`src/rtl/tl_tx_fc_pkg.sv`:
```
// Shared definitions for the transmit flow-control credit gate.
// Build option: TL_TX_FC_SCALED_EN enables HdrScale/DataScale handling and
// widens the credit counters. When it is not defined, the scale fields are
// ignored and narrower counters are used.
package tl_tx_fc_pkg;

    localparam int unsigned PAYLOAD_LENGTH   = 10;
    localparam int unsigned PAYLOAD_IN_CREDS = 9;
    localparam int unsigned FC_HDR_FIELD_W   = 8;
    localparam int unsigned FC_DATA_FIELD_W  = 12;
    localparam int unsigned FC_SCALE_W       = 2;
    localparam int unsigned FC_SHIFT_W       = 3;

`ifdef TL_TX_FC_SCALED_EN
    localparam int unsigned HDR_CL_W  = 12;
    localparam int unsigned DATA_CL_W = 16;
`else
    localparam int unsigned HDR_CL_W  = 8;
    localparam int unsigned DATA_CL_W = 12;
`endif

    // Credit gate state
    typedef enum logic [1:0] {
        FC_IDLE   = 2'd0,
        FC_INIT   = 2'd1,
        FC_ACTIVE = 2'd2
    } fc_state_e;

    // Flow-control type served by an instance
    typedef enum logic [1:0] {
        FC_TYPE_P   = 2'd0,
        FC_TYPE_NP  = 2'd1,
        FC_TYPE_CPL = 2'd2
    } fc_type_e;

    // Scale field encodings
    localparam logic [FC_SCALE_W-1:0] SCALE_NONE = 2'b00;
    localparam logic [FC_SCALE_W-1:0] SCALE_X1   = 2'b01;
    localparam logic [FC_SCALE_W-1:0] SCALE_X4   = 2'b10;
    localparam logic [FC_SCALE_W-1:0] SCALE_X16  = 2'b11;

    // Left-shift applied to an advertised field for each scale code
    localparam logic [FC_SHIFT_W-1:0] SHIFT_NONE = 3'd0;
    localparam logic [FC_SHIFT_W-1:0] SHIFT_X4   = 3'd2;
    localparam logic [FC_SHIFT_W-1:0] SHIFT_X16  = 3'd4;

    // Map a scale code to its shift amount
    function automatic logic [FC_SHIFT_W-1:0] fc_scale_shift(input logic [FC_SCALE_W-1:0] scale);
        logic [FC_SHIFT_W-1:0] shift;
        case (scale)
            SCALE_X4:  shift = SHIFT_X4;
            SCALE_X16: shift = SHIFT_X16;
            default:   shift = SHIFT_NONE;
        endcase
        return shift;
    endfunction

endpackage

```
`src/rtl/tl_tx_fc_dw2creds.sv`:
```
// Converts a TLP payload length in DW into 4-DW data credits.
// A length field of zero encodes 1024 DW (256 credits); header-only TLPs need none.
module tl_tx_fc_dw2creds
    import tl_tx_fc_pkg::*;
(
    input  logic                        has_data,
    input  logic [PAYLOAD_LENGTH-1:0]   len_dw,
    output logic [PAYLOAD_IN_CREDS-1:0] creds_c
);

    localparam logic [PAYLOAD_IN_CREDS-1:0] MAX_CREDS = PAYLOAD_IN_CREDS'(256);

    logic [PAYLOAD_LENGTH:0] len_rounded;

    // Round the length up to the next multiple of 4 DW
    always_comb begin
        len_rounded = {1'b0, len_dw} + (PAYLOAD_LENGTH + 1)'(3);
        creds_c     = '0;
        if (has_data) begin
            if (len_dw == '0) begin
                creds_c = MAX_CREDS;
            end else begin
                creds_c = PAYLOAD_IN_CREDS'(len_rounded >> 2);
            end
        end
    end

endmodule

```
`src/rtl/tl_tx_fc_credit_gate.sv`:
```
// Transmit flow-control credit gate for one FC type.
// Tracks the partner's advertised header/data credit limits (InitFC/UpdateFC),
// counts credits consumed by granted TLPs and grants a TLP only when both
// header and data credits suffice. Build option: TL_TX_FC_SCALED_EN.
module tl_tx_fc_credit_gate
    import tl_tx_fc_pkg::*;
(
    input  logic                        clk,
    input  logic                        arst_n,
    input  logic                        dl_up,
    input  logic                        fc_init_valid,
    input  logic                        fc_upd_valid,
    input  logic [FC_HDR_FIELD_W-1:0]   fc_hdr,
    input  logic [FC_DATA_FIELD_W-1:0]  fc_data,
    input  logic [FC_SCALE_W-1:0]       fc_hdr_scale,
    input  logic [FC_SCALE_W-1:0]       fc_data_scale,
    input  logic                        req_valid,
    input  logic                        req_has_data,
    input  logic [PAYLOAD_LENGTH-1:0]   req_len_dw,
    output logic                        req_grant,
    output logic                        fc_active,
    output logic [HDR_CL_W-1:0]         hdr_creds_avail,
    output logic [DATA_CL_W-1:0]        data_creds_avail
);

    // Largest legal gap between limit and consumed+required (half the counter range)
    localparam logic [HDR_CL_W-1:0]  HDR_HALF  = {1'b1, {(HDR_CL_W-1){1'b0}}};
    localparam logic [DATA_CL_W-1:0] DATA_HALF = {1'b1, {(DATA_CL_W-1){1'b0}}};
    localparam logic [HDR_CL_W-1:0]  HDR_REQ   = HDR_CL_W'(1);

    fc_state_e              state_q, state_d;
    logic [HDR_CL_W-1:0]    hdr_lim_q, hdr_lim_d;
    logic [DATA_CL_W-1:0]   data_lim_q, data_lim_d;
    logic [HDR_CL_W-1:0]    hdr_cons_q, hdr_cons_d;
    logic [DATA_CL_W-1:0]   data_cons_q, data_cons_d;
    logic                   hdr_inf_q, hdr_inf_d;
    logic                   data_inf_q, data_inf_d;

    logic [FC_SHIFT_W-1:0]       hdr_shift;
    logic [FC_SHIFT_W-1:0]       data_shift;
    logic [HDR_CL_W-1:0]         hdr_lim_load;
    logic [DATA_CL_W-1:0]        data_lim_load;
    logic [PAYLOAD_IN_CREDS-1:0] data_req_c;
    logic [DATA_CL_W-1:0]        data_req_ext;
    logic [HDR_CL_W-1:0]         hdr_gap;
    logic [DATA_CL_W-1:0]        data_gap;
    logic                        hdr_ok;
    logic                        data_ok;

`ifdef TL_TX_FC_SCALED_EN
    // Scale codes select the shift applied to advertised fields
    assign hdr_shift  = fc_scale_shift(fc_hdr_scale);
    assign data_shift = fc_scale_shift(fc_data_scale);
`else
    // Unscaled build: advertised fields are used as-is
    logic unused_scale;
    assign unused_scale = ^{fc_hdr_scale, fc_data_scale};
    assign hdr_shift    = SHIFT_NONE;
    assign data_shift   = SHIFT_NONE;
`endif

    // Limits as they would be loaded from the current DLLP fields
    assign hdr_lim_load  = HDR_CL_W'(fc_hdr) << hdr_shift;
    assign data_lim_load = DATA_CL_W'(fc_data) << data_shift;

    tl_tx_fc_dw2creds u_dw2creds (
        .has_data (req_has_data),
        .len_dw   (req_len_dw),
        .creds_c  (data_req_c)
    );

    assign data_req_ext = DATA_CL_W'(data_req_c);

    // Credit sufficiency: remaining gap after this TLP must not look negative
    always_comb begin
        hdr_gap  = hdr_lim_q - (hdr_cons_q + HDR_REQ);
        data_gap = data_lim_q - (data_cons_q + data_req_ext);
        hdr_ok   = hdr_inf_q || (hdr_gap <= HDR_HALF);
        data_ok  = data_inf_q || (data_req_c == '0) || (data_gap <= DATA_HALF);
    end

    assign fc_active        = (state_q == FC_ACTIVE);
    assign req_grant        = req_valid & fc_active & hdr_ok & data_ok;
    assign hdr_creds_avail  = hdr_inf_q  ? '1 : (hdr_lim_q - hdr_cons_q);
    assign data_creds_avail = data_inf_q ? '1 : (data_lim_q - data_cons_q);

    // FSM next state: link up -> await InitFC -> active; link down always idles
    always_comb begin
        state_d = state_q;
        case (state_q)
            FC_IDLE:   if (dl_up) state_d = FC_INIT;
            FC_INIT:   if (fc_init_valid) state_d = FC_ACTIVE;
            FC_ACTIVE: state_d = FC_ACTIVE;
            default:   state_d = FC_IDLE;
        endcase
        if (!dl_up) begin
            state_d = FC_IDLE;
        end
    end

    // Limit, infinite-flag and consumed-counter next values
    always_comb begin
        hdr_lim_d   = hdr_lim_q;
        data_lim_d  = data_lim_q;
        hdr_cons_d  = hdr_cons_q;
        data_cons_d = data_cons_q;
        hdr_inf_d   = hdr_inf_q;
        data_inf_d  = data_inf_q;

        if ((state_q == FC_INIT) && fc_init_valid) begin
            hdr_lim_d  = hdr_lim_load;
            data_lim_d = data_lim_load;
            hdr_inf_d  = (fc_hdr == '0);
            data_inf_d = (fc_data == '0);
        end else if ((state_q == FC_ACTIVE) && fc_upd_valid) begin
            // Infinite fields keep their limit; only finite ones track updates
            if (!hdr_inf_q) begin
                hdr_lim_d = hdr_lim_load;
            end
            if (!data_inf_q) begin
                data_lim_d = data_lim_load;
            end
        end

        // Consumption uses the pre-edge limit decision and wraps freely
        if (req_grant) begin
            hdr_cons_d  = hdr_cons_q + HDR_REQ;
            data_cons_d = data_cons_q + data_req_ext;
        end

        if (!dl_up) begin
            hdr_lim_d   = '0;
            data_lim_d  = '0;
            hdr_cons_d  = '0;
            data_cons_d = '0;
            hdr_inf_d   = 1'b0;
            data_inf_d  = 1'b0;
        end
    end

    // State register
    always_ff @(posedge clk or negedge arst_n) begin
        if (!arst_n) begin
            state_q <= FC_IDLE;
        end else begin
            state_q <= state_d;
        end
    end

    // Credit registers
    always_ff @(posedge clk or negedge arst_n) begin
        if (!arst_n) begin
            hdr_lim_q   <= '0;
            data_lim_q  <= '0;
            hdr_cons_q  <= '0;
            data_cons_q <= '0;
            hdr_inf_q   <= 1'b0;
            data_inf_q  <= 1'b0;
        end else begin
            hdr_lim_q   <= hdr_lim_d;
            data_lim_q  <= data_lim_d;
            hdr_cons_q  <= hdr_cons_d;
            data_cons_q <= data_cons_d;
            hdr_inf_q   <= hdr_inf_d;
            data_inf_q  <= data_inf_d;
        end
    end

endmodule

```
`config.mk`:
```
export PLATFORM = ihp-sg13g2
export DESIGN_NAME = tl_tx_fc_credit_gate
export DESIGN_NICKNAME = d
export VERILOG_FILES = /design/src/rtl/tl_tx_fc_pkg.sv /design/src/rtl/tl_tx_fc_dw2creds.sv /design/src/rtl/tl_tx_fc_credit_gate.sv
export SDC_FILE = /design/constraint.sdc
export NUM_CORES = 1
export LEC_CHECK = 0
export ABC_CLOCK_PERIOD_IN_PS = 6400
export BUFFER_PORTS_ARGS = -buffer_cell sg13g2_buf_4
export CAP_MARGIN = 20
export CORE_MARGIN = 25
export CORE_UTILIZATION = 25
export DETAILED_ROUTE_END_ITERATION = 10
export GPL_TIMING_DRIVEN = 0
export MAX_ROUTING_LAYER = Metal4
export PLACE_DENSITY = 0.46
export SYNTH_ARGS = -nofsm -noshare
export SYNTH_HDL_FRONTEND = slang
export SYNTH_SLANG_ARGS = --single-unit
```
`constraint.sdc`:
```
create_clock -name clk -period 6.4 [get_ports clk]
set_clock_uncertainty 0.1 [all_clocks]
set_input_delay 0.32 -clock clk [delete_from_list [all_inputs] [get_ports clk]]
set_output_delay 0.32 -clock clk [all_outputs]
set_load 0.01 [all_outputs]
```
`ihp-sg13g2_excerpts/config.mk`:
```
# Some lines of ihp-sg13g2/config.mk
# A value set with ?= is a default, which the design's own settings replace.
export DONT_USE_CELLS += \
sg13g2_lgcp_1 \
sg13g2_sighold \
sg13g2_slgcp_1 \
sg13g2_dfrbp_2
export IO_PLACER_V ?= Metal2
export IO_PLACER_H ?= Metal3
export CORE_MARGIN ?= 17.5
export PLACE_DENSITY ?= 0.65
export MIN_ROUTING_LAYER    ?= Metal2
export MAX_ROUTING_LAYER    ?= Metal5
```
`ihp-sg13g2_excerpts/tech.lef`:
```
# Some lines of ihp-sg13g2/lef/sg13g2_tech.lef
LAYER Metal2
  TYPE ROUTING ;
  DIRECTION VERTICAL ;
  PITCH 0.48 ;
  WIDTH 0.20 ;
END Metal2
LAYER Metal3
  TYPE ROUTING ;
  DIRECTION HORIZONTAL ;
  PITCH 0.42 ;
  WIDTH 0.20 ;
END Metal3
LAYER Metal4
  TYPE ROUTING ;
  DIRECTION VERTICAL ;
  PITCH 0.48 ;
  WIDTH 0.20 ;
END Metal4
LAYER Metal5
  TYPE ROUTING ;
  DIRECTION HORIZONTAL ;
  PITCH 0.42 ;
  WIDTH 0.20 ;
END Metal5
# Some lines of ihp-sg13g2/lef/sg13g2_stdcell.lef
SITE CoreSite
  CLASS CORE ;
  SIZE 0.48 BY 3.78 ;
END CoreSite
```
`ihp-sg13g2_excerpts/setRC.tcl`:
```
# Some lines of ihp-sg13g2/setRC.tcl
# Resistance in kohm and capacitance in pF, per um of wire. Final timing uses extracted values instead.
set_layer_rc -layer Metal2 -resistance 2.53519E-03 -capacitance 1.69121E-04
set_layer_rc -layer Metal3 -resistance 1.54329E-03 -capacitance 1.82832E-04
set_layer_rc -layer Metal4 -resistance 6.31424E-04 -capacitance 1.66454E-04
set_layer_rc -layer Metal5 -resistance 6.84051E-04 -capacitance 8.57431E-05
set_wire_rc -signal -resistance 2.07259E-03 -capacitance 1.73072E-04
set_wire_rc -clock -resistance 2.48603E-03 -capacitance 1.44812E-04
```
`ihp-sg13g2_excerpts/cells.lib`:
```
/* Parts of the Liberty data used for synthesis and timing (excerpt, values as in the source).
   Cells: for some kinds of gate, the type with the most instances after synthesis of run 1. Some
   cells of the worst setup path after layout of run 1 are included. Some of that path's arcs have
   their delay table, with only the index points near the path's slews and loads. Of an arc's
   conditions, only those that set its delay on the path are kept. Further tables are examples, with
   their first few index points only. Other cells, attributes and tables are omitted. */
/* ihp-sg13g2/lib/sg13g2_stdcell_typ_1p20V_25C.lib */
library (sg13g2_stdcell_typ_1p20V_25C) {
  delay_model : table_lookup;
  capacitive_load_unit (1,pf);
  leakage_power_unit : "1pW";
  time_unit : "1ns";
  voltage_unit : "1V";
  input_threshold_pct_fall : 50;
  input_threshold_pct_rise : 50;
  nom_temperature : 25;
  nom_voltage : 1.2;
  output_threshold_pct_fall : 50;
  output_threshold_pct_rise : 50;
  slew_lower_threshold_pct_fall : 20;
  slew_lower_threshold_pct_rise : 20;
  slew_upper_threshold_pct_fall : 80;
  slew_upper_threshold_pct_rise : 80;
  operating_conditions (sg13g2_stdcell_typ_1p20V_25C) {
    process : 1;
    temperature : 25;
    voltage : 1.2;
  }
  lu_table_template (TIMING_DELAY_7x7ds1) {
    variable_1 : input_net_transition;
    variable_2 : total_output_net_capacitance;
  }
  power_lut_template (passive_POWER_7x1ds1) {
    variable_1 : input_transition_time;
  }
  cell (sg13g2_a21oi_1) {
    area : 9.072;
    pin (Y) {
      direction : "output";
      function : "!((A1*A2)+B1)";
      max_capacitance : 0.3;
      timing () {
        related_pin : "A2";
        timing_sense : negative_unate;
        timing_type : combinational;
        cell_rise (TIMING_DELAY_7x7ds1) {
          index_1 ("0.0186, 0.0966");
          index_2 ("0.001, 0.0234");
          values ( \
            "0.0549455, 0.186451", \
            "0.0831245, 0.219637" \
          );
        }
      }
    }
    pin (A1) {
      direction : "input";
      capacitance : 0.00301392;
    }
    pin (A2) {
      direction : "input";
      capacitance : 0.00304949;
    }
    pin (B1) {
      direction : "input";
      capacitance : 0.00287829;
    }
  }
  cell (sg13g2_and2_1) {
    area : 9.072;
    pin (X) {
      direction : "output";
      function : "(A*B)";
      max_capacitance : 0.3;
      timing () {
        related_pin : "A";
        timing_sense : positive_unate;
        timing_type : combinational;
        cell_rise (TIMING_DELAY_7x7ds1) {
          index_1 ("0.174, 0.3294, 0.6408");
          index_2 ("0.001, 0.0234");
          values ( \
            "0.119611, 0.190195", \
            "0.149466, 0.222967", \
            "0.189275, 0.270038" \
          );
        }
      }
    }
    pin (A) {
      direction : "input";
      capacitance : 0.00254256;
    }
    pin (B) {
      direction : "input";
      capacitance : 0.00253612;
    }
  }
  cell (sg13g2_buf_4) {
    area : 14.5152;
    pin (X) {
      direction : "output";
      function : "A";
      max_capacitance : 1.2;
      timing () {
        related_pin : "A";
        timing_sense : positive_unate;
        timing_type : combinational;
        cell_fall (TIMING_DELAY_7x7ds1) {
          index_1 ("0.0186, 0.0966");
          index_2 ("0.001, 0.0936");
          values ( \
            "0.0624446, 0.126646", \
            "0.0998451, 0.165055" \
          );
        }
      }
    }
    pin (A) {
      direction : "input";
      capacitance : 0.00370215;
    }
  }
  cell (sg13g2_dfrbpq_1) {
    area : 48.9888;
    cell_leakage_power : 510.516;
    pin (Q) {
      direction : "output";
      function : "IQ";
      max_capacitance : 0.3;
      timing () {
        related_pin : "CLK";
        timing_sense : non_unate;
        timing_type : rising_edge;
        cell_rise (TIMING_DELAY_7x7ds1) {
          index_1 ("0.0186, 0.0966");
          index_2 ("0.001, 0.0234");
          values ( \
            "0.156312, 0.221556", \
            "0.193883, 0.259702" \
          );
        }
      }
    }
    pin (CLK) {
      direction : "input";
      capacitance : 0.00276968;
      internal_power () {
        rise_power (passive_POWER_7x1ds1) {
          index_1 ("0.0186, 0.0966");
          values ( \
            "0.0110468, 0.0106605" \
          );
        }
      }
    }
    pin (D) {
      direction : "input";
      capacitance : 0.00141962;
    }
    pin (RESET_B) {
      direction : "input";
      capacitance : 0.00508666;
    }
    ff (IQ,IQN) {
      clear : "RESET_B'";
      clocked_on : "CLK";
      next_state : "D";
    }
  }
  cell (sg13g2_inv_1) {
    area : 5.4432;
    pin (Y) {
      direction : "output";
      function : "!(A)";
      max_capacitance : 0.3;
      timing () {
        related_pin : "A";
        timing_sense : negative_unate;
        timing_type : combinational;
        cell_fall (TIMING_DELAY_7x7ds1) {
          index_1 ("0.0966, 0.174, 0.3294");
          index_2 ("0.001, 0.0234");
          values ( \
            "0.0396842, 0.11785", \
            "0.0504068, 0.151895", \
            "0.0639681, 0.20284" \
          );
        }
      }
    }
    pin (A) {
      direction : "input";
      capacitance : 0.00286745;
    }
  }
  cell (sg13g2_nand2_1) {
    area : 7.2576;
    cell_leakage_power : 81.2456;
    pin (Y) {
      direction : "output";
      function : "!(A*B)";
      max_capacitance : 0.3;
    }
    pin (A) {
      direction : "input";
      capacitance : 0.00288593;
    }
    pin (B) {
      direction : "input";
      capacitance : 0.00297812;
    }
  }
  cell (sg13g2_nor2_1) {
    area : 7.2576;
    cell_leakage_power : 82.9235;
    pin (Y) {
      direction : "output";
      function : "!(A+B)";
      max_capacitance : 0.3;
    }
    pin (A) {
      direction : "input";
      capacitance : 0.00304068;
    }
    pin (B) {
      direction : "input";
      capacitance : 0.00291906;
    }
  }
  cell (sg13g2_o21ai_1) {
    area : 9.072;
    cell_leakage_power : 126.64;
    pin (Y) {
      direction : "output";
      function : "!((A1+A2)*B1)";
      max_capacitance : 0.3;
      timing () {
        related_pin : "B1";
        timing_sense : negative_unate;
        timing_type : combinational;
        when : "(!A1 * A2)";
        cell_rise (TIMING_DELAY_7x7ds1) {
          index_1 ("0.0186, 0.0966, 0.174");
          index_2 ("0.001, 0.0234, 0.039");
          values ( \
            "0.0262113, 0.103863, 0.156151", \
            "0.049992, 0.147256, 0.200681", \
            "0.0625123, 0.18345, 0.241251" \
          );
        }
      }
    }
    pin (A1) {
      direction : "input";
      capacitance : 0.00337155;
    }
    pin (A2) {
      direction : "input";
      capacitance : 0.0033406;
    }
    pin (B1) {
      direction : "input";
      capacitance : 0.00320963;
    }
  }
  cell (sg13g2_or4_1) {
    area : 14.5152;
    pin (X) {
      direction : "output";
      function : "(A+B+C+D)";
      max_capacitance : 0.3;
      timing () {
        related_pin : "A";
        timing_sense : positive_unate;
        timing_type : combinational;
        cell_fall (TIMING_DELAY_7x7ds1) {
          index_1 ("0.0966, 0.174, 0.3294");
          index_2 ("0.001, 0.0234");
          values ( \
            "0.21251, 0.299456", \
            "0.231399, 0.318971", \
            "0.259576, 0.349301" \
          );
        }
      }
    }
    pin (A) {
      direction : "input";
      capacitance : 0.00258785;
    }
    pin (B) {
      direction : "input";
      capacitance : 0.00249715;
    }
    pin (C) {
      direction : "input";
      capacitance : 0.00246439;
    }
    pin (D) {
      direction : "input";
      capacitance : 0.00238229;
    }
  }
  cell (sg13g2_xnor2_1) {
    area : 14.5152;
    cell_leakage_power : 194.767;
    pin (Y) {
      direction : "output";
      function : "!(A^B)";
      max_capacitance : 0.3;
    }
    pin (A) {
      direction : "input";
      capacitance : 0.00562179;
    }
    pin (B) {
      direction : "input";
      capacitance : 0.00508831;
    }
  }
}
```
======== Word-level counts from Yosys, hierarchy flattened ========
Cells that the tools add are included.
storage, ports and cells
  register bits ........................... 44
  bits of input ports ..................... 41
  output and inout port bits .............. 22
cells by class
  $add $sub $neg .......................... 7
  $lt $le $gt $ge ......................... 2
  equality and inequality tests ........... 8
  multiplexer cells ....................... 23
  bitwise operators ....................... 3
  reduce and logical (&&, ||, !) cells .... 12
operator list
  kind                   number
  $mux 12                7
  $mux 8                 7
  $sub 12x12->12         2
  $mux 9                 2
  $sub 8x8->8            2
  $add 12x9->12          1
  $le 12x12->1 const B   1
  $logic_not 12->1       1
  $add 10x2->11 const B  1
  $logic_not 10->1       1
  $logic_not 9->1        1
  $add 8x1->8 const B    1
  $le 8x8->1 const B     1
  $logic_not 8->1        1
  $ne 3x2->1 const B     2
  $pmux 2 s3             1
  $mux 1                 4
  $mux 2                 2
  $ne 2x1->1 const B     2
  $reduce_and 2->1       2
  $and 1x1->1            3
  $logic_or 1x1->1       3
  $ne 3x1->1 const B     1
  $ne 3x3->1 const B     1
  4 further kinds        5

======== Logic depth before layout (Yosys ltp) ========
Gate-level depths: netlist of run 1.
  word-level depth ........................ 10
  mapped depth ............................ 23

======== Modules after synthesis ========
From an unflattened synthesis of run 1, not the netlist that was laid out.
second synthesis, totals
  cell total of the unflattened synthesis .. 717
  area total of the unflattened synthesis .. 8,772.3 µm²
modules (own cells, without submodules)
  module                instances  cells each  area an instance (µm²)  seq. area each (µm²)
  tl_tx_fc_credit_gate  1          681         8,413.1                 2,155.5
  tl_tx_fc_dw2creds     1          36          359.3                   0.0

======== Least setup slack after synthesis of run 1 ========
OpenSTA, ideal clock, no wires.
  path type ............................... input -> output
  from .................................... input req_len_dw[3]
  to ...................................... output req_grant
  arrival ................................. 2.601 ns
  setup slack ............................. 3.379 ns
  stages on the path ...................... 22
  cell sequence ........................... buf_8 -> and2_1 -> nand4_1 -> a221oi_1 -> buf_2 -> a21o_1 -> buf_8 -> a21o_2 -> buf_8 -> nand2_2 -> xor2_1 -> a22oi_1 -> buf_4 -> a21oi_1 -> nor4_2 -> o21ai_1 -> a221oi_1 -> mux2_1 -> a22oi_1 -> buf_8 -> buf_8 -> inv_1
on the way
  cells in the longest elaborated chain, start to end .. 8
  elaborated cells on any way between the ends .. 11
  classes of those cells .................. add/sub (3); order compare (1); mux (2); bitwise (1); reduce/logical (4)
ends and longest elaborated chain
  element                                                   line                                              text
  start, declared                                           tl_tx_fc_credit_gate.sv:19                        input logic [PAYLOAD_LENGTH-1:0] req_len_dw,
  $add 10x2->11 / $logic_not 10->1 (equally long branches)  tl_tx_fc_dw2creds.sv:17, tl_tx_fc_dw2creds.sv:20
  $mux 9 (*)                                                tl_tx_fc_dw2creds.sv:20                           if (len_dw == '0) begin
  $mux 9 (*)                                                tl_tx_fc_dw2creds.sv:19                           if (has_data) begin
  $add 12x9->12                                             tl_tx_fc_credit_gate.sv:77                        data_gap = data_lim_q - (data_cons_q + data_req_ext);
  $sub 12x12->12                                            tl_tx_fc_credit_gate.sv:77
  $le 12x12->1                                              tl_tx_fc_credit_gate.sv:79                        data_ok = data_inf_q || (data_req_c == '0) || (data_gap <= DATA_HALF);
  $logic_or 1x1->1 (*)                                      tl_tx_fc_credit_gate.sv:79
  $and 1x1->1 (*)                                           tl_tx_fc_credit_gate.sv:83                        assign req_grant = req_valid & fc_active & hdr_ok & data_ok;
  end, declared                                             tl_tx_fc_credit_gate.sv:20                        output logic req_grant,
Every way passes the cells marked *; elsewhere a longest branch is shown, timed or not.

======== Final worst setup path of run 1 ========
  from .................................... register data_cons_q[4]
  to ...................................... output req_grant
on the way
  cells in the longest elaborated chain, start to end .. 5
ends and longest elaborated chain
  element                 line                         text
  start, declared         tl_tx_fc_credit_gate.sv:35   logic [DATA_CL_W-1:0] data_cons_q, data_cons_d;
  start signal, assigned  tl_tx_fc_credit_gate.sv:163  data_cons_q <= data_cons_d;
  $add 12x9->12           tl_tx_fc_credit_gate.sv:77
  $sub 12x12->12          tl_tx_fc_credit_gate.sv:77
  $le 12x12->1            tl_tx_fc_credit_gate.sv:79
  $logic_or 1x1->1        tl_tx_fc_credit_gate.sv:79
  $and 1x1->1             tl_tx_fc_credit_gate.sv:83
No other way between the ends.

======== The excerpt's cells in the synthesized netlist of run 1 ========
cells by type
  library cell                   number  total area (µm²)
  nand2_1                        104     754.8
  o21ai_1                        79      716.7
  nor2_1                         54      391.9
  xnor2_1                        48      696.7
  dfrbpq_1                       44      2,155.5
  a21oi_1                        39      353.8
  inv_1                          34      185.1
  and2_1                         21      190.5
  buf_4                          7       101.6
  or4_1                          5       72.6
  types not in the excerpt (29)  290     3,336.3
  total                          725     8,955.5

======== Cell delays on the worst setup path of the routed design of run 1 ========
Extracted parasitics: loads include the wires, and delays are computed at the effective capacitance, not at the whole load.
launch
  path type ............................... register -> output
  clock arrival at the launching flip-flop .. 0.1754 ns
arc by arc
  library cell   timing arc  transitions   input wire delay (ns)  input slew (ns)  fanout  output load (pF)  cell delay (ns)
  dfrbpq_1       CLK -> Q    rise -> rise  0.0000                 0.0293           1       0.0060            0.1761
  buf_4          A -> X      rise -> rise  0.0001                 0.0352           3       0.0171            0.0928
  buf_1          A -> X      rise -> rise  0.0002                 0.0342           8       0.0510            0.1982
  inv_2          A -> Y      rise -> fall  0.0018                 0.2123           2       0.0163            0.0851
  buf_1          A -> X      fall -> fall  0.0000                 0.0619           8       0.0497            0.1849
  or4_1          A -> X      fall -> fall  0.0003                 0.1581           2       0.0099            0.2621
  a221oi_1       B2 -> Y     fall -> rise  0.0001                 0.0630           3       0.0157            0.2554
  and2_1         A -> X      rise -> rise  0.0002                 0.2538           1       0.0032            0.1419
  buf_2          A -> X      rise -> rise  0.0000                 0.0351           6       0.0247            0.1002
  a21oi_1        A1 -> Y     rise -> fall  0.0004                 0.0601           1       0.0090            0.0912
  a21oi_1        A2 -> Y     fall -> rise  0.0002                 0.0829           1       0.0045            0.0993
  buf_4          A -> X      rise -> rise  0.0000                 0.0714           3       0.0171            0.1123
  (+2 left out)  -           -             -                      -                -       -                 -
  a221oi_1       A2 -> Y     fall -> rise  0.0001                 0.0790           3       0.0188            0.3016
  a221oi_1       A1 -> Y     rise -> fall  0.0004                 0.2909           1       0.0051            0.1639
  o21ai_1        B1 -> Y     fall -> rise  0.0001                 0.1250           1       0.0049            0.0730
  a221oi_1       C1 -> Y     rise -> fall  0.0000                 0.0888           1       0.0066            0.0654
  mux2_1         S -> X      fall -> fall  0.0001                 0.0851           1       0.0042            0.1436
  a22oi_1        A2 -> Y     fall -> rise  0.0000                 0.0383           1       0.0106            0.1255
  buf_8          A -> X      rise -> rise  0.0001                 0.1288           2       0.0088            0.1070
  buf_1          A -> X      rise -> rise  0.0001                 0.0236           8       0.0803            0.2745
  buf_8          A -> X      rise -> rise  0.0032                 0.3300           3       0.0126            0.1590
  buf_1          A -> X      rise -> rise  0.0001                 0.0350           8       0.0587            0.2205
  inv_1          A -> Y      rise -> fall  0.0007                 0.2432           1       0.0042            0.0734
  buf_4          A -> X      fall -> fall  0.0000                 0.0537           1       0.0177            0.0908
at the end point
  arrival ................................. 4.0819 ns
  required time ........................... 5.9800 ns
  setup slack ............................. 1.8981 ns

==> reports/results.txt, run 1 <==
Setup violations remaining at the end of the flow were counted as 0. Summed over all nets, wire length on Metal3 after detailed routing comes to 11000 µm. The run finished with clean final reports. In the global route stage, Metal2 resource usage came out at 12.2%.

The worst path needs 4.50 ns of the cycle, external delays included. Once placement completed, the tool counted placed cells totaling 815. The first global-routing pass estimated 35200 µm of wire. In this run the biggest area consumer among cell types represents 24.1% of the synthesized area. Setup repair after global routing left no endpoint under its margin.

For the worst setup path, the data arrival time is 4.08 ns. The max-fanout violation count was 0. The count of yosys warnings during synthesis is 1, and the initial core utilization is 25.6%. Global routing used 9.32% of the available Metal3 tracks. The count of placed standard cells in the final layout, fillers left out was 828; the reported leakage power was 1.58 µW.

The first routing iteration left 201 violations. Before antenna repair, the detailed router went through 4 iterations. The worst path meets setup with 1.90 ns of slack. The maximum clock path buffer count was 2. 0 antenna diodes ended up in the layout. The synthesized netlist occupies a cell area of 0.00896 mm². The actual transition at the worst max-transition pin works out to 0.362 ns. Counting the fill cells in the layout gives 2461. The vias after detailed routing is 5130, and the peak clock frequency supported by timing is 222 MHz. After synthesis, the cell types taking the most area are sg13g2_dfrbpq_1 24%, sg13g2_nand2_1 8.4%, sg13g2_o21ai_1 8.0%. For the number of rows created at floorplan, the log shows 49.

The count of buffers inserted at the top-level ports is 50, and the count of boundary I/O pins is 63. The kind of capture point of the worst setup path was an output pin. TritonCTS built the clock tree.

Each instance of the synthesized netlist takes up on average 12.4 µm². The logs give 2860 µV for the largest vdd supply drop and 0% for the Metal4 layer usage reported by global route. The final-layout worst hold slack is 0.199 ns.

The worst setup path is launched from a flop. The initial antenna violation count is 0. The worst register-to-register path has a depth of 25.

CTS built an H-tree with a depth of 3. Routability-driven placement finished with a final weighted congestion of 0.631. For this run, the post-layout net count is 867. The worst setup path startpoint is data_cons_q[4]. By startpoint and endpoint, the worst setup path is classified as flop to output pin. Detailed routing placed a total of 264 µm of wire on Metal4. The number of pins exceeding their max-slew limit in the final report is 0. Summed over all instances, the cell type with the most area after synthesis is sg13g2_dfrbpq_1. The clock drives 44 sinks. The net count after synthesis was 766; the quantity of gates resized following cts was 0. Once detail routing completed, the nets flagged for antenna violations numbered 0.

The biggest fanout along the worst timing path is 8, and the area added between synthesis and finish is 14.0%. Counting every instance in the synthesized netlist gives 725. TritonCTS created 9 clock buffers. Entering global routing, the biggest net connects 9 pins.

The DRC violation count after routing was 0. Headroom to the max-slew limit: 85.6%. The sequential fraction of the synthesis area is 24.1%, and the later-pin clock latency in the skew report is 0.18 ns. The final critical path takes up 70.3% of the cycle.

The vertical die dimension is 239 µm, and the die boundary width is 239 µm. Summed over all layers, the global routing overflow is 0. The final routed wirelength across all metal layers is 23300 µm.

The root buffer selected by CTS is sg13g2_buf_8. After floorplanning, the core was sized to cover 0.0349 mm². For this run, the total global-route usage over all layers was measured as 7.34%.

For the worst setup path, the data required time is 5.98 ns. The fraction of layout cells with a size suffix above 1 is 13.5%. The startpoint of the worst-slack reg-to-reg timing path was data_cons_q[4]. The sequential cells in the finished layout cover a total of 0.00216 mm². The tool flagged a number of max-cap violations equal to 0. Post-CTS repair timing setup buffer count: 0. For this design the ratio of total power to cell area is 76.5 mW/mm². In this run, post-CTS hold repair placed 0 buffers. In this run the critical register-to-register path is captured at data_cons_q[6]. After layout, the design draws a total of 780 µW.

Clock-pin slew was measured on the worst setup and hold paths at 0.03 ns. The most used routing layer in global routing was Metal2. For the count of unique library cells instantiated by Yosys, the log shows 39. The wire length on Metal2 was 12000 µm. The average detailed-routed wire length per instance is 28.1 µm. The run gives 0 as the count of inserted tapcells. For the number of global-route vias before repair, the log shows 5223.

In this run the worst hold path is classified as flop to flop. Using the TritonRoute via totals, the vias-per-cell ratio works out to 6.20. The final hold violation count came out at 0. Before CTS, the worst setup slack after placement is 1.92 ns.

Synthesis inferred 44 register bits. The multi-input combinational cells in the finished layout cover a total of 0.00589 mm². For the final routed database, the setup TNS stands at 0 ns. The die covers 0.0573 mm². For flop-to-flop paths, the worst setup slack is 2.16 ns.

The timing endpoint of the critical path was req_grant. The most common flop cell mapped by yosys was sg13g2_dfrbpq_1. Placed wire-length estimate: 19100 µm.
## state kept, by name, indices dropped and copies added, names as in the netlist
register	cells
hdr_inf_q	1
hdr_lim_q	8
hdr_cons_q	8
data_cons_q	12
data_lim_q	12
state_q	2
data_inf_q	1
## critical path, cell delays in order (launching register included)
cell and delay, ns:
sg13g2_dfrbpq_1 0.18, sg13g2_buf_4 0.09, sg13g2_buf_1 0.20, sg13g2_inv_2 0.09
sg13g2_buf_1 0.18, sg13g2_or4_1 0.26, sg13g2_a221oi_1 0.26, sg13g2_and2_1 0.14
sg13g2_buf_2 0.10, sg13g2_a21oi_1 0.09, sg13g2_a21oi_1 0.10, sg13g2_buf_4 0.11
sg13g2_buf_1 0.18, sg13g2_nand2_1 0.12, sg13g2_a221oi_1 0.30, sg13g2_a221oi_1 0.16
sg13g2_o21ai_1 0.07, sg13g2_a221oi_1 0.07, sg13g2_mux2_1 0.14, sg13g2_a22oi_1 0.13
sg13g2_buf_8 0.11, sg13g2_buf_1 0.27, sg13g2_buf_8 0.16, sg13g2_buf_1 0.22
sg13g2_inv_1 0.07, sg13g2_buf_4 0.09
## synthesized netlist by cell type (2+ instances only)
cell,number
sg13g2_nand2_1,104
sg13g2_o21ai_1,79
sg13g2_nor2_1,54
sg13g2_xnor2_1,48
sg13g2_buf_1,44
sg13g2_dfrbpq_1,44
sg13g2_a21oi_1,39
sg13g2_inv_1,34
sg13g2_nand3_1,25
sg13g2_nand2b_1,24
sg13g2_and2_1,21
sg13g2_a221oi_1,20
sg13g2_nor3_1,18
sg13g2_mux2_1,16
sg13g2_nor4_1,16
sg13g2_or3_1,15
sg13g2_or2_1,11
sg13g2_a21o_1,10
sg13g2_a22oi_1,10
sg13g2_nor2b_1,10
sg13g2_buf_8,8
sg13g2_nand4_1,8
sg13g2_a21oi_2,7
sg13g2_buf_2,7
sg13g2_buf_4,7
sg13g2_xor2_1,7
sg13g2_nor2_2,6
sg13g2_nand2_2,5
sg13g2_nand3b_1,5
sg13g2_or4_1,5
sg13g2_nor3_2,4
sg13g2_and4_1,3
sg13g2_nor4_2,3
sg13g2_and3_1,2
sg13g2_nor2b_2,2
## area by class of cell
class / count / area share [%]
Buffer: 67 / 7.04
Clock buffer: 9 / 2.08
Clock inverter: 4 / 0.213
Inverter: 35 / 1.88
Multi-Input combinational cell: 579 / 57.7
Sequential cell: 44 / 21.1
Timing Repair Buffer: 90 / 9.96
## routing by layer
layer   up-vias  part of all wire, %
Metal5        -                    0
Metal1     2711                    -
Metal3       75                   47
Metal2     2344                   52
Metal4        0                  1.1
## power by group
part	total, µW	internal [µW]	switching, µW
combinational	207	91.5	115
sequential	392	389	3.60
clock	181	105	74.7
total	780	585	194
## worst min path at each step
stage	from	to	slack, ns	cells past startpoint
4_1_cts	data_lim_q[11]	data_lim_q[11]	0.20	2
3_5_place_dp	data_lim_q[11]	data_lim_q[11]	0.19	2
3_3_place_gp	hdr_lim_q[7]	hdr_lim_q[7]	0.19	2
2_1_floorplan	data_lim_q[11]	data_lim_q[11]	0.17	2
6_report	data_lim_q[11]	data_lim_q[11]	0.20	2
5_1_grt	fc_hdr[2]	hdr_lim_q[2]	0.21	3
## kinds of logic after synthesis
family,Yosys count,synth area share (%)
simple gates,341,34.3
compound gates,166,19.1
buf+inv,102,10.2
xor+xnor,55,8.91
flops,44,24.1
mux,17,3.46
## stage by stage
| stage | cell area [µm²] | utilization, % |
|---|---|---|
| final | 10200 | 29.2 |
| after global routing | 10200 | 29.2 |
| after CTS | 10200 | 29.2 |
| after detailed placement | 9970 | 28.5 |
| after global placement | 9680 | 27.7 |
| after floorplan | 8960 | - |
## cells in the final DEF, fill, tap and decap left out, types with 4 or more instances in the layout
cell / n
sg13g2_nand2_1: 104
sg13g2_or2_1: 11
sg13g2_nor2_2: 6
sg13g2_buf_8: 17
sg13g2_nand4_1: 8
sg13g2_a21o_1: 10
sg13g2_xor2_1: 7
sg13g2_and2_1: 21
sg13g2_nand3b_1: 5
sg13g2_nor2b_1: 10
sg13g2_nand2b_1: 24
sg13g2_inv_1: 38
sg13g2_nor4_1: 16
sg13g2_nor2_1: 54
sg13g2_buf_1: 84
sg13g2_a221oi_1: 20
sg13g2_or4_1: 5
sg13g2_a21oi_2: 7
sg13g2_nand3_1: 25
sg13g2_nand2_2: 5
sg13g2_nor3_2: 4
sg13g2_xnor2_1: 48
sg13g2_dfrbpq_1: 44
sg13g2_a21oi_1: 39
sg13g2_buf_4: 57
sg13g2_o21ai_1: 79
sg13g2_buf_2: 7
sg13g2_nor3_1: 18
sg13g2_a22oi_1: 10
sg13g2_or3_1: 15
sg13g2_mux2_1: 16
No activity file was read; power rests on OpenSTA's default activity.
==> run 2: changes to the inputs <==
Settings changed: ABC_AREA from default to 1, ABC_CLOCK_PERIOD_IN_PS 6400 to 4600, PLACE_DENSITY 0.46 to 0.47.
Clock period 6.4 ns to 4.6 ns, I/O delays scaled along.
==> reports/results.txt, run 2 <==
The cell total after placement is 664 (-19%), and the headroom to the max-slew limit is 87.9% (+2.4 points). The post-CTS repair timing setup buffer count is 0 (unchanged). The areal power density over the cells was 128 mW/mm² (+68%); the arrival time at the worst endpoint was 2.87 ns (-1.21 ns). For the max-fanout violation count, the log shows 0 (unchanged).

After layout, the minimum clock period comes to 3.20 ns. The tools report the root buffer selected by CTS as sg13g2_buf_8. After synthesis, the cell types taking the most area are sg13g2_dfrbpq_1 31%, sg13g2_nand2_1 9.0%, sg13g2_nand3_1 8.3%. The logs give 0 ns (unchanged) for the sum of negative setup slack and 1850 µV (-35%) for the largest vdd supply drop. The cell area after synthesis is 0.00690 mm² (-23%), and the count of yosys warnings during synthesis is 1 (unchanged). The run gives 44 (unchanged) as the clock sink count.

The count of boundary I/O pins was 63 (unchanged). The required time of the critical path came out at 4.27 ns (-1.71 ns). The final hold violation count was 0 (unchanged). The first-pass GRT wire length was 27300 µm (-22%); the post-route antenna net violation count was 0 (unchanged).

The count of buffers inserted at the top-level ports was 56 (+12%). The reported leakage power is 1.20 µW (-24%), and the count of unique library cells instantiated by Yosys is 31 (-21%). The slack of the critical path is 1.40 ns (-0.501 ns). Ranked by instance count, the synthesized netlist is headed by 86 x sg13g2_nand2_1, 84 x sg13g2_inv_1, 63 x sg13g2_nand3_1, 62 x sg13g2_nor2_1, 47 x sg13g2_o21ai_1.

The most frequent cell after synthesis is sg13g2_nand2_1. The H-tree level count came out at 3 (unchanged). The initial antenna violation count was 0 (unchanged); the number of buffers inserted during clock tree synthesis was 9 (unchanged). For the number of max-cap violations, the log shows 0 (unchanged). In the synthesized netlist the dominant register cell turns out to be sg13g2_dfrbpq_1.

The tools report the number of antenna repair diodes as 0 (unchanged). The via-per-instance ratio was 5.90 (-4.8%). Leaving out fill and tap cells, the most frequent cells in the layout are 88 x sg13g2_inv_1, 86 x sg13g2_nand2_1, 63 x sg13g2_nand3_1. The clock-pin slew reported for the worst setup and hold paths after clock tree synthesis was 0.03 ns (about the same). The later-pin clock latency in the skew report came out at 0.17 ns (about the same).

The hold buffer count at cts was 0 (unchanged). The placed wire-length estimate was 14700 µm (-23%); the biggest fanout along the worst timing path was 8 (unchanged). The die boundary width came out at 216 µm (-9.7%).

The total of endpoints with negative setup slack in the final report was 0 (unchanged); the final RePlAce weighted congestion was 0.627 (-0.63%). Leaving out fill and tap cells, the most frequent cell in the layout is sg13g2_inv_1. The initial core utilization is 25.6% (about the same).

The register bit total from synthesis came out at 44 (unchanged). The worst setup path is captured at an output pin. The final clock period utilization by the worst path was 69.6%. Maximum number of pins on one net before global-route repair: 9 (unchanged).

The vertical die dimension is 216 µm (-9.7%). The final standard cell utilization of the core came out at 30.1% (+0.93 points). Average instance area after synthesis: 11.8 µm² (-4.5%). Number of global-route vias before repair: 4151 (-21%). The global-route track usage on Metal3 is 8.47% (-0.85 points), and the count of inserted tapcells is 0 (unchanged). The tools report the total power draw as 1040 µW (+33%).

The worst setup path is launched from an input pin. After global routing, the most crowded layer is Metal2. The count of placed standard cells in the final layout, fillers left out is 677 (-18%).

The final routed wirelength across all metal layers is 17300 µm (-26%). The largest registers in the layout are data_cons_q: 12 flops, data_lim_q: 12 flops. The run gives 12.0% (-0.20 points) as the Metal2 capacity usage during global routing. The critical path in this run is classified as input pin to output pin. The actual transition at the worst max-transition pin is 0.303 ns (-0.0590 ns). Slowest cell on the critical path: sg13g2_nand4_1. The flow ran to the end, and the final reports show no timing, DRC or antenna violations.

The number of nets in the layout came out at 716 (-17%). The number of pins exceeding their max-slew limit in the final report came out at 0 (unchanged). The maximum clock path buffer count was 2 (unchanged); the vias after detailed routing was 3992 (-22%). The core region area is 0.0269 mm² (-23%). The top-area cell type share of the netlist area is 31.2% (+7.2 points), and the Metal4 layer usage reported by global route is 0% (unchanged). The total overflow reported by the global router is 0 (unchanged). The DRC violation count after routing is 0 (unchanged), and the global-route total usage across every layer is 6.95% (-0.39 points). Setup repair after global routing left no endpoint under its margin. The post-placement worst setup slack is 1.41 ns (-0.510 ns). The number of rows created at floorplan is 43 (-12%), and the fraction of layout cells with a size suffix above 1 is 16.1% (+2.6 points). The sequential fraction of the synthesis area came out at 31.2% (+7.2 points).

For the quantity of gates resized following cts, the log shows 0 (unchanged). The DRC marker count from the first detailed-route iteration was 158 (-21%). The area added between synthesis and finish is 17.6%. The path class of the tightest hold or removal check is input pin to flop.

TritonCTS built the clock tree. The logs give 585 (-19%) for the instance count of the mapped netlist and 312 MHz for the peak clock frequency supported by timing. The most numerous cell type found on the critical path is sg13g2_nand2_2.

The maximum single-stage delay on the critical path came out at 0.27 ns (-0.03 ns). The run gives 626 (-18%) as the net count after synthesis. The number of optimization iterations in the first detailed-route pass was 6 (+2). Largest area contributor in the netlist: sg13g2_dfrbpq_1.

The total die area is 0.0467 mm² (-18%), and the average detailed-routed wire length per instance is 25.5 µm (-9.4%).
==> run 2: cell count changes after synthesis, moves of 17 or more <==
cell,before,now
sg13g2_nand4_1,8,25
sg13g2_nand3_1,25,63
sg13g2_buf_1,44,14
sg13g2_o21ai_1,79,47
sg13g2_a221oi_1,20,0
sg13g2_and2_1,21,2
sg13g2_nand2_1,104,86
sg13g2_inv_1,34,84
==> run 2: area by class of cell <==
type / count / area (µm²)
inverter: 91 / 515
clock inverter: 4 / 21.8
multi-input combinational: 431 / 4040
buffer: 19 / 187
fill: 1907 / 18800
timing repair buffer: 79 / 980
sequential: 44 / 2160
clock buffer: 9 / 212
==> run 2: layer usage <==
layer   share of wire, %  wire, µm  vias up
Metal5                 0         0        -
Metal4               1.2       212        0
Metal3                45      7780       49
Metal2                54      9270     1828
Metal1                 -         -     2115
==> run 2: final timing paths <==
check                          startpoint             end  cells after the start  slack, ns
setup / recovery            req_len_dw[3]       req_grant                     30       1.40
hold / removal                  fc_hdr[2]    hdr_lim_q[2]                      3       0.13
setup reg to reg           data_cons_q[1]  data_cons_q[7]                     25       1.85
hold reg to reg              hdr_lim_q[7]    hdr_lim_q[7]                      2       0.21
max in group asynchronous          arst_n   data_lim_q[1]                      3       3.72
min in group asynchronous          arst_n   data_lim_q[9]                      2       0.29
==> run 2: kinds of logic (layout without fill, tap and decap cells) <==
kind of cell / count (synthesis) / in the layout / share of synthesized area, %
xor+xnor: 41 / 41 / 8.63
buf+inv: 110 / 202 / 10.2
flops: 44 / 44 / 31.2
compound gates: 86 / 86 / 11.6
simple gates: 304 / 304 / 38.4
==> run 2: metrics by stage <==
stage | hold slack, ns | area, µm²
after global routing | 0.112 | 8110
after global placement | 0.207 | 7710
after floorplan | 0.180 | 6900
final | 0.132 | 8110
after CTS | 0.117 | 8110
after detailed placement | 0.204 | 7880
==> run 2: worst max-delay path, delay by kind of cell <==
| family | cells | cell delay [ns] |
|---|---|---|
| compound gates | 2 | 0.18 |
| buf+inv | 8 | 0.67 |
| simple gates | 20 | 1.80 |
==> run 2: where the power goes <==
| part | switching (µW) | internal, µW |
|---|---|---|
| sequential | 8.69 | 540 |
| combinational | 133 | 106 |
| clock | 106 | 146 |
| total | 248 | 792 |
==> run 3: changes to the inputs <==
Settings changed: ABC_CLOCK_PERIOD_IN_PS 4600 to 2550, PLACE_DENSITY 0.47 to 0.48.
Clock period 4.6 ns to 2.55 ns, I/O delays scaled along.
==> reports/results.txt, run 3 (synthesis gave the netlist of run 2 again) <==
The tools report the hold buffer count at cts as 0 (unchanged). The die boundary width came out at 216 µm (unchanged). The actual transition at the worst max-transition pin is 0.253 ns (-0.0494 ns), and the count of placed standard cells in the final layout, fillers left out is 718 (+6.1%).

The logs give -0.446 ns (-1.86 ns) for the post-placement worst setup slack and 1470 µW (+85%) for the internal power. The H-tree level count came out at 3 (unchanged). TritonCTS built the clock tree.

In this run the critical register-to-register path is captured at data_cons_q[0]. The launch point of the worst hold path was fc_hdr[3]. The clock sink count was 44 (unchanged); the vertical die dimension was 216 µm (unchanged). Initial core utilization: 25.6% (unchanged). The logs give 0 (unchanged) for the initial antenna violation count and 0 (unchanged) for the total overflow reported by the global router. The tools report the core region area as 0.0269 mm² (unchanged).

The peak clock frequency supported by timing is 370 MHz. After layout, the minimum clock period comes to 2.70 ns. The tools report the later-pin clock latency in the skew report as 0.17 ns (about the same). The tools report the root buffer selected by CTS as sg13g2_buf_8.

Reported leakage power: 1.17 µW (-2.5%). The largest vdd supply drop came out at 3360 µV (+81%). The run gives 0.06 ns (-1.79 ns) as the register-to-register setup slack. The tools report the power dissipated by switching net loads as 460 µW (+86%). The clock-pin slew reported for the worst setup and hold paths after clock tree synthesis works out to 0.03 ns (about the same). The cell count of the worst reg-to-reg path was 28 (+12%). The logs give 0 (unchanged) for the final hold violation count and 43 (unchanged) for the number of rows created at floorplan. The slack of the critical path was -0.152 ns (-1.55 ns); the number of max-cap violations was 0 (unchanged). The run finished, with violations left. The tools report the number of global-route vias before repair as 4167 (+0.39%). The tools report the clock power share as 23.6% (-0.7 points).

The run gives 2.47 ns (-0.40 ns) as the arrival time at the worst endpoint. The logs give 270 µm (+27%) for the Metal4 routed wirelength and 4 (-2) for the number of optimization iterations in the first detailed-route pass. The areal power density over the cells came out at 219 mW/mm² (+71%). For the total die area, the log shows 0.0467 mm² (unchanged). Global-route total usage across every layer: 6.93% (-0.020 points). Most frequent standard cell in the layout excluding fill and tap cells: sg13g2_inv_1. Cell total after placement: 664 (unchanged). The post-route antenna net violation count is 0 (unchanged), and the DRC violation count after routing is 0 (unchanged). The logs give 0 (unchanged) for the number of antenna repair diodes and 0.629 (+0.37%) for the final RePlAce weighted congestion.

The highest layer touched by signal routing is Metal4. The biggest fanout along the worst timing path is 3 (-5), and the placed wire-length estimate is 14500 µm (-1.2%). The maximum number of pins on one net before global-route repair was 9 (unchanged).

The type of the setup path with the least slack was input pin to output pin. In this run the critical register-to-register path is launched from data_cons_q[1]. The worst hold path belongs to the class input pin to flop. The run gives 757 (+5.7%) as the number of nets in the layout. Required time of the critical path: 2.32 ns (-1.95 ns). The nature of the critical path startpoint was an input pin. The run gives 19 (+19) as the total of endpoints with negative setup slack in the final report. The via-per-instance ratio was 5.67 (-3.9%); the max-fanout violation count was 0 (unchanged).

The count of inserted tapcells was 0 (unchanged); the final routed wirelength across all metal layers was 17800 µm (+3.0%). Count of boundary I/O pins: 63 (unchanged). The headroom to the max-slew limit was 89.9% (+2.0 points); the switching share of power was 23.9% (+0.095 points).

Average detailed-routed wire length per instance: 24.8 µm (-2.9%). The area added between synthesis and finish was 27.4%; the vias after detailed routing was 4069 (+1.9%). The final reports fail on setup timing. The number of pins exceeding their max-slew limit in the final report was 0 (unchanged). For the final-layout worst hold slack, the log shows 0.0292 ns (-0.103 ns). In the finished design, the share of the clock period the worst path needs comes to 106%. The run gives 51.4% (-1.3 points) as the fraction of power consumed by sequential logic. The fraction of layout cells with a size suffix above 1 came out at 20.8% (+4.7 points).

The detailed-routed wire length on Metal3 was 7850 µm (+0.87%). In the layout the commonest cells are 81 x sg13g2_inv_1, 74 x sg13g2_nand2_1, 69 x sg13g2_buf_1. The tools report the first-pass GRT wire length as 27200 µm (-0.61%).

Number of buffers inserted during clock tree synthesis: 9 (unchanged). The wire length on Metal2 came out at 9660 µm (+4.3%). The endpoint of the worst hold-timing path was hdr_lim_q[3]. STA classifies the critical path endpoint as an output pin. Worst hold path cell count: 3 (unchanged).

Count of buffers inserted at the top-level ports: 56 (unchanged). Setup repair after global routing could not meet its margin everywhere. The largest registers in the layout are data_cons_q: 12 flops, data_lim_q: 12 flops. The run gives 25.1% (+2.1 points) as the combinational group share of total power. The tools report the maximum clock path buffer count as 2 (unchanged). DRC marker count from the first detailed-route iteration: 189 (+20%).
[run 3: worst max-delay path by stage]
stage	start	to	slack [ns]	cells past startpoint
floorplan	req_has_data	data_cons_q[11]	0.29	27
global placement	req_len_dw[1]	req_grant	-0.25	27
detailed placement	req_len_dw[3]	req_grant	-0.45	29
CTS	req_len_dw[3]	req_grant	-0.06	31
global route	req_len_dw[1]	req_grant	-0.36	30
finish	req_len_dw[1]	req_grant	-0.15	28
[run 3: repair_timing]
item | in CTS | in global routing
endpoints found under the setup margin | 18 | 24
setup buffers | 29 | 12
resized for setup | 28 | 33
pin swaps | 20 | 22
[run 3: stage by stage]
stage / utilization [%] / TNS, ns / total power [µW] / instance area, µm²
floorplan: - / 0 / 1240 / 6900
finish: 32.7 / -1.60 / 1930 / 8790
global placement: 28.6 / -3.82 / 1420 / 7710
CTS: 31.7 / -0.0607 / 1910 / 8540
detailed placement: 29.3 / -7.45 / 1430 / 7880
global route: 32.7 / -5.89 / 2020 / 8790
[run 3: worst max-delay path: stages]
cell	delay, ns
sg13g2_buf_16	0.05
sg13g2_nor2_2	0.04
sg13g2_nor3_2	0.14
sg13g2_nand2_2	0.09
sg13g2_inv_2	0.04
sg13g2_buf_1	0.06
sg13g2_buf_1	0.06
sg13g2_a21oi_1	0.06
sg13g2_nand3b_1	0.15
sg13g2_xnor2_1	0.17
sg13g2_xnor2_1	0.18
sg13g2_nand2_2	0.09
sg13g2_a21oi_2	0.10
sg13g2_a21oi_1	0.10
sg13g2_nand2_1	0.06
sg13g2_nand3_1	0.17
sg13g2_nand2_2	0.06
sg13g2_nand3_1	0.14
sg13g2_nand2_1	0.07
sg13g2_nand2_2	0.05
sg13g2_nor2b_2	0.05
sg13g2_nor2b_2	0.03
sg13g2_nand2_2	0.04
sg13g2_nand2_2	0.07
sg13g2_buf_8	0.10
sg13g2_buf_16	0.07
sg13g2_inv_8	0.02
sg13g2_buf_8	0.06
[run 3: cell type report]
class                   count  area [µm²]
fillers                  1864       18100
clock buffers               9         212
clock inverters             4        21.8
repair buffers            120        1510
inverters                  91         557
plain buffers              19         196
flip-flops and latches     44        2160
multi-input cells         431        4140
[run 3: power by group through the flow]
stage | clock (µW) | sequential (µW) | combinational [µW]
2_1_floorplan | 0 | 994 | 249
3_3_place_gp | 0 | 998 | 426
3_5_place_dp | 0 | 998 | 437
4_1_cts | 461 | 989 | 459
5_1_grt | 494 | 991 | 538
6_report | 454 | 990 | 483
[run 3: routing by layer]
metal | vias up | track usage (%)
Metal5 | - | -
Metal4 | 0 | 0
Metal3 | 66 | 8.26
Metal2 | 1801 | 12.2
Metal1 | 2202 | -
